File: config.mk
export PLATFORM = ihp-sg13g2
export DESIGN_NAME = if_fetch_unit
export DESIGN_NICKNAME = d
export VERILOG_FILES = /design/src/rtl/if_fetch_unit.sv
export SDC_FILE = /design/constraint.sdc
export NUM_CORES = 1
export LEC_CHECK = 0
export BUFFER_PORTS_ARGS = -buffer_cell sg13g2_buf_4
export CAP_MARGIN = 30
export CORE_MARGIN = 24
export CORE_UTILIZATION = 51
export CTS_CLUSTER_DIAMETER = 200
export CTS_CLUSTER_SIZE = 7
export DETAILED_ROUTE_END_ITERATION = 7
export GPL_TIMING_DRIVEN = 0
export PLACE_DENSITY_LB_ADDON = 0.1
export SYNTH_ARGS = -nofsm -noshare
export SYNTH_HDL_FRONTEND = slang
export SYNTH_SLANG_ARGS = --single-unit
File: constraint.sdc
create_clock -name clock -period 2.05 [get_ports clock]
set_input_delay 0.1025 -clock clock [delete_from_list [all_inputs] [get_ports clock]]
set_output_delay 0.1025 -clock clock [all_outputs]
set_load 0.05 [all_outputs]
File: src/rtl/if_fetch_unit.sv
// Instruction-fetch stage: issues paired fetches to a synchronous mem, buffers
// (inst, pc) entries in a circular FIFO and presents up to two per cycle to decode.
module if_fetch_unit #(
  parameter logic [63:0] RESET_PC = 64'h0,
  parameter int          DEPTH    = 4
) (
  input  logic        clock,
  input  logic        reset,
  output logic [63:0] io_mem_instAddr,
  input  logic [31:0] io_mem_inst_0,
  input  logic [31:0] io_mem_inst_1,
  input  logic        io_redirect_valid,
  input  logic [63:0] io_redirect_pc,
  input  logic        io_id_ready,
  output logic        io_id_valid_0,
  output logic        io_id_valid_1,
  output logic [31:0] io_id_inst_0,
  output logic [31:0] io_id_inst_1,
  output logic [63:0] io_id_pc_0,
  output logic [63:0] io_id_pc_1
);
  localparam int PW = $clog2(DEPTH);
  localparam int CW = $clog2(DEPTH + 1) + 1;

  typedef struct packed {
    logic [31:0] inst;
    logic [63:0] pc;
  } fetch_entry_t;

  fetch_entry_t   fifo_q [DEPTH];
  logic [63:0]    pc_q, pc_req_q;
  logic           inflight_q;
  logic [PW-1:0]  rd_ptr_q, wr_ptr_q;
  logic [CW-1:0]  count_q, count_next;
  logic [1:0]     pop_n;
  logic           issue;

  // DEPTH need not be a power of two, so wrap explicitly.
  function automatic logic [PW-1:0] ptr_add(input logic [PW-1:0] p, input int k);
    int s;
    s = int'(p) + k;
    if (s >= DEPTH) s = s - DEPTH;
    return s[PW-1:0];
  endfunction

  always_comb begin
    pop_n = 2'd0;
    if (!io_redirect_valid && io_id_ready)
      pop_n = (count_q >= CW'(2)) ? 2'd2 : count_q[1:0];
    count_next = count_q - CW'(pop_n) + (inflight_q ? CW'(2) : CW'(0));
    issue      = !io_redirect_valid && ((count_next + CW'(2)) <= CW'(DEPTH));
  end

  always_ff @(posedge clock) begin
    if (reset) begin
      pc_q       <= RESET_PC;
      pc_req_q   <= RESET_PC;
      inflight_q <= 1'b0;
      rd_ptr_q   <= '0;
      wr_ptr_q   <= '0;
      count_q    <= '0;
      for (int i = 0; i < DEPTH; i++) fifo_q[i] <= '0;
    end else if (io_redirect_valid) begin
      // Dropping inflight discards the pair mem returns next cycle.
      pc_q       <= io_redirect_pc & ~64'd3;
      inflight_q <= 1'b0;
      rd_ptr_q   <= '0;
      wr_ptr_q   <= '0;
      count_q    <= '0;
    end else begin
      if (inflight_q) begin
        fifo_q[wr_ptr_q]             <= '{inst: io_mem_inst_0, pc: pc_req_q};
        fifo_q[ptr_add(wr_ptr_q, 1)] <= '{inst: io_mem_inst_1, pc: pc_req_q + 64'd4};
        wr_ptr_q                     <= ptr_add(wr_ptr_q, 2);
      end
      rd_ptr_q   <= ptr_add(rd_ptr_q, int'(pop_n));
      count_q    <= count_next;
      inflight_q <= issue;
      if (issue) begin
        pc_req_q <= pc_q;
        pc_q     <= pc_q + 64'd8;
      end
    end
  end

  assert property (@(posedge clock) disable iff (reset) count_next <= CW'(DEPTH));

  assign io_mem_instAddr = pc_q;

  logic [1:0]       slot_vld;
  logic [1:0][31:0] slot_inst;
  logic [1:0][63:0] slot_pc;

  for (genvar s = 0; s < 2; s++) begin : g_slot
    fetch_entry_t ent;
    assign ent          = fifo_q[ptr_add(rd_ptr_q, s)];
    assign slot_vld[s]  = !io_redirect_valid && (count_q > CW'(s));
    assign slot_inst[s] = ent.inst;
    assign slot_pc[s]   = ent.pc;
  end

  assign io_id_valid_0 = slot_vld[0];
  assign io_id_valid_1 = slot_vld[1];
  assign io_id_inst_0  = slot_inst[0];
  assign io_id_inst_1  = slot_inst[1];
  assign io_id_pc_0    = slot_pc[0];
  assign io_id_pc_1    = slot_pc[1];
endmodule
==> results_dict.tcl, run 1 <==
set metrics [dict create \
    status "complete, but fails checks" \
    failed_checks "max-fanout violations" \
    worstPathRequired_ns 2.25 \
    drive_above_1_share_pct 15.5 \
    hpwlAfterDp_um 116000 \
    synth_cell_types 36 \
    whs_ns 0.0781 \
    finalSetupViolCount 0 \
    fin_nets 4301 \
    cts.path.max_buffers 3 \
    final_cell_mix "nand2_1, tiehi, dfrbpq_1, buf_1, o21ai_1" \
    cts_buffers 90 \
    critPathCaptureType "register" \
    max_stage_delay_ns 0.19 \
    die-area_mm2 0.132 \
    grt_pass1_vias 26000 \
    cts_tree "built" \
    min_from "io_redirect_pc[53]" \
    wl_um 146000 \
    avgSynthCellArea_um2 17.9 \
    overflow 0 \
    wire_per_inst_um 35.0 \
    die_y_um 363 \
    pin_count 390 \
    antenna_found_initial 0 \
    drv_fanout 1 \
    initial_core_util_pct 51.9 \
    taps 0 \
    core_area_mm2 0.0976 \
    slew_headroom_pct 82.4 \
    fin_util_pct 70.0 \
    numPortBuffers 379 \
    clock_skew_ns 0.0132 \
    fmax_mhz 511 \
    crit_path_start_kind "register" \
    routabilityCongestion 0.565 \
    slowest_stage "or4_1" \
    track_usage_pct 14.1 \
    num_rows 82 \
    worst-slew-pin-transition_ns 0.442 \
    clk_latency_ns 0.34 \
    drt-vias-per-instance 6.23 \
    ys.flop_type "dfrbpq_1" \
    powerDensity_mw_per_mm2 376 \
    path_delay_family "simple AND/OR/NAND/NOR gates" \
    die_width_um 363 \
    postRouteAntennaNets 0 \
    p_leak_nw 2340 \
    path_cells "buf_8, buf_8, and4_1, buf_8, nand3_1, buf_8, or4_1, buf_8, nor4_2, buf_4, nand4_1, xor2_1, o21ai_1" \
    cp_num_buf_inv 6 \
    n_antenna_cell 0 \
    syn-cell-area_mm2 0.0507 \
    yosysWarnings 1 \
    report.final.slew_viol_count 0 \
    worstSetupPathType "register to register" \
    dr.pass1.iters 5 \
    vdd_drop_max_uv 7210 \
    finalCritPeriodShare_pct 95.4 \
    clock-root-buffer "buf_16" \
    path_clk_slew_ns 0.02 \
    dr.first_iter.drc_count 1743 \
    grt_pass1_wl_um 211000 \
    htreeDepth 4 \
    hold_viol_final 0 \
    drc_errors 0 \
    area_delta_synth_final_pct 34.8 \
    worstHoldPathType "input pin to register" \
    max_cap_viol_count 0 \
    cts_sinks 508 \
    grt_max_degree 17 \
    critPathArrivalTime_ns 2.15 \
    startpoint "pc_req_q[2]" \
    num_vias 26000 \
    ys_seq_area_share_pct 49.1 \
    cpMostUsedCell "buf_8" \
    synth_seq_cells 508 \
    post_synth_inst_count 2826 \
    min_period_ns 1.96 \
    mostFrequentLayoutCell "nand2_1" \
    r2r-start "pc_req_q[2]" \
    critical_path.max_fanout 8 \
]
-- synthesized netlist by cell type, drive strengths merged (12+ instances only) --
master / count / area share (%)
nand2: 700 / 10
xnor2: 62 / 1.8
dfrbpq: 508 / 49
a21oi: 93 / 1.7
mux4: 188 / 14
xor2: 45 / 1.3
inv: 34 / 0.37
and3: 21 / 0.53
buf: 357 / 5.8
nor2: 40 / 0.58
and2: 12 / 0.21
o21ai: 423 / 7.6
nand4: 19 / 0.41
nor4: 40 / 1.0
nor3: 45 / 0.88
nand2b: 12 / 0.21
nand3: 175 / 3.1
and4: 12 / 0.34
-- per-stage QoR --
step                cell area (µm²)  power, mW  cells  setup TNS (ns)  worst slack (ns)
detailed placement            61400       15.4   3929          -12.58            -0.176
finish                        68300       25.7   4175               0            0.0937
floorplan                     54400       14.7   3338               0             0.324
CTS                           68000       25.7   4156               0          0.000640
global route                  68300       26.2   4175         -0.0725           -0.0168
global placement              59900       15.3   3717               0             0.137
-- cells by family after synthesis --
family	share of synthesized area, %
xor+xnor	3.07
mux	14.2
compound gates	9.64
other cells	0.0286
buf+inv	6.19
flops	49.1
simple gates	17.8
-- final cells by class --
class                           count  area [µm²]
Sequential cell                   508       24900
Buffer                            357        3000
Tie cell                          514        3730
Inverter                           34         185
Multi-Input combinational cell   1925       22700
Clock buffer                       98        4420
Fill cell                        4372       29300
Timing Repair Buffer              739        9390
-- registers in the layout (all words and copies together), names as in the netlist --
signal / count
fifo_q: 376
io_mem_instAddr: 62
pc_req_q: 62
count_q: 4
rd_ptr_q: 2
inflight_q: 1
wr_ptr_q: 1
-- path summary, 6_finish.rpt --
check | end | slack (ns) | cells after the start
worst max-delay path | fifo_q[1][56] | 0.09 | 13
worst min-delay path | io_mem_instAddr[53] | 0.08 | 4
worst max register to register | fifo_q[1][56] | 0.09 | 13
worst min register to register | fifo_q[3][14] | 0.30 | 2
-- power breakdown --
| part | total [mW] | internal, mW | switching, mW |
|---|---|---|---|
| clock | 10.2 | 6.90 | 3.27 |
| sequential | 13.8 | 13.7 | 0.102 |
| combinational | 1.74 | 0.689 | 1.05 |
-- layer usage --
| metal | wire length (µm) | part of all wire, % | GRT usage [%] |
|---|---|---|---|
| Metal2 | 71000 | 49 | 33.5 |
| Metal3 | 66600 | 46 | 23.1 |
| Metal5 | 324 | 0.22 | 0.0438 |
| Metal4 | 8220 | 5.6 | 0.703 |
-- repair_timing --
| action | in CTS | in global routing |
|---|---|---|
| endpoints found under the hold margin | 188 | 0 |
| resized for setup | 33 | 40 |
| endpoints found under the setup margin | 328 | 312 |
| setup buffers | 5 | 19 |
| pin swaps | 5 | 14 |
| hold buffers | 124 | 0 |
-- worst reg2reg max path, stage by stage, from the launching register on --
cell      delay, ns
dfrbpq_2       0.18
buf_8          0.07
buf_8          0.08
and4_1         0.17
buf_8          0.08
nand3_1        0.11
buf_8          0.12
or4_1          0.19
buf_8          0.10
nor4_2         0.15
buf_4          0.15
nand4_1        0.13
xor2_1         0.15
o21ai_1        0.12
Power figures use the tool's default switching activity.
==> run 2: changes to the inputs <==
CORE_UTILIZATION = 35   (was 51)
RECOVER_POWER = 100   (was not set)
==> results_dict.tcl, run 2 (synthesis results as in run 1) <==
set metrics [dict create \
    status "complete, but fails checks" \
    failed_checks "max-fanout violations" \
    wl_um 157000 \
    track_usage_pct 10.8 \
    grt_max_degree 17 \
    dr_wl_metal3_um 73800 \
    fmax_mhz 515 \
    slew_headroom_pct 81.0 \
    wl_metal2_um 78700 \
    worst-slew-pin-transition_ns 0.475 \
    critPathCaptureType "output pin" \
    worstHoldPathType "input pin to register" \
    crit_path_start_kind "register" \
    worstSetupPathType "register to output pin" \
    drive_above_1_share_pct 12.9 \
    largest_register_ffs 376 \
    final_cell_mix "nand2_1, buf_1, tiehi, dfrbpq_1, o21ai_1" \
    mostFrequentLayoutCell "nand2_1" \
    finalCritPeriodShare_pct 94.8 \
    fillers 8617 \
    fin_nets 4294 \
    cp_num_buf_inv 5 \
    hold_viol_final 0 \
    cts.path.max_buffers 3 \
    die-area_mm2 0.184 \
    ff_latch_area_mm2 0.0249 \
    die_width_um 429 \
    top_register "fifo_q" \
    multi_input_area_mm2 0.0227 \
    cts_tree "built" \
    drv_fanout 1 \
    core_area_mm2 0.144 \
    path_clk_slew_ns 0.03 \
    htreeDepth 4 \
    antenna_found_initial 2 \
    slowest_stage "mux4_1" \
    drc_errors 0 \
    overflow 0 \
    report.final.slew_viol_count 0 \
    die_y_um 429 \
    clock-root-buffer "buf_16" \
    max_stage_delay_ns 0.35 \
    path_delay_family "buffers and inverters" \
    dr.pass1.iters 5 \
    grt_pass1_vias 25700 \
    pin_count 390 \
    fin_util_pct 46.6 \
    numPortBuffers 379 \
    cts_buffers 90 \
    num_vias 24600 \
    dr.first_iter.drc_count 1312 \
    powerDensity_mw_per_mm2 385 \
    critPathArrivalTime_ns 1.84 \
    initial_core_util_pct 35.3 \
    path_cells "buf_1, buf_4, buf_1, buf_2, mux4_1, buf_4" \
    cts_sinks 508 \
    max_cap_viol_count 0 \
    hpwlAfterDp_um 126000 \
    worstPathRequired_ns 1.95 \
    finalSetupViolCount 0 \
    p_leak_nw 5150 \
    vdd_drop_max_uv 8310 \
    clock_skew_ns 0.0104 \
    clk_latency_ns 0.34 \
    num_rows 100 \
    routabilityCongestion 0.557 \
    fin_tns_setup_ns 0 \
    wl_metal4_um 4180 \
    wire_per_inst_um 37.6 \
    grt_pass1_wl_um 219000 \
    min_period_ns 1.94 \
    drt-vias-per-instance 5.89 \
    n_antenna_cell 0 \
    p_total_mw 25.8 \
    postRouteAntennaNets 0 \
    area_delta_synth_final_pct 32.2 \
    critical_path.max_fanout 8 \
    taps 0 \
]
-- run 2: worst reg2reg max path, stage delays in order (launching register included) --
cell      delay (ns)
dfrbpq_2        0.19
buf_8           0.08
nand4_1         0.14
buf_2           0.13
nor3_2          0.09
nand4_1         0.30
buf_4           0.17
buf_8           0.08
or3_1           0.16
buf_8           0.10
nor4_1          0.17
xnor2_1         0.14
a21oi_1         0.09
-- run 2: stage by stage --
step           setup slack, ns  area [µm²]  hold slack [ns]  std cells
5_1_grt               -0.00621       67000           0.0111       4168
6_report                 0.107       67000           0.0814       4168
3_5_place_dp            -0.297       61400            0.266       3929
3_3_place_gp           -0.0418       59900            0.263       3717
2_1_floorplan            0.324       54400            0.198       3338
4_1_cts                0.00122       68100          0.00815       4159
-- run 2: per-layer routing --
layer / track usage, % / share of wire [%] / vias to the layer above
Metal1: - / - / 12600
Metal2: 25.0 / 50 / 11500
Metal3: 18.6 / 47 / 469
Metal4: 0.347 / 2.7 / 12
Metal5: 0 / 0.090 / -
-- run 2: area by class of cell --
cell class                      count  area share [%]
Buffer                            355            4.41
Clock buffer                       98            6.60
Inverter                           34           0.276
Multi-Input combinational cell   1925            33.8
Sequential cell                   508            37.1
Tie cell                          514            5.57
Timing Repair Buffer              734            12.2
-- run 2: power breakdown --
part | total, mW | switching [mW] | internal, mW
Sequential | 13.8 | 0.0960 | 13.7
Clock | 10.3 | 3.41 | 6.90
Combinational | 1.67 | 1.06 | 0.615
-- run 2: timing repair --
action	in CTS	in global routing
gates resized for setup	50	57
hold buffers	124	0
endpoints found under the setup margin	319	228
endpoints found under the hold margin	188	0
setup buffers	8	11
pin swaps	7	13
-- run 2: path summary, 6_finish.rpt --
kind         cells after the start  slack (ns)                   to               start
max reg2reg                     12        0.11  io_mem_instAddr[55]  io_mem_instAddr[3]
min reg2reg                      2        0.30         fifo_q[3][5]        fifo_q[3][5]
max                              6        0.11        io_id_pc_1[3]         rd_ptr_q[1]
min                              4        0.08  io_mem_instAddr[50]  io_redirect_pc[50]
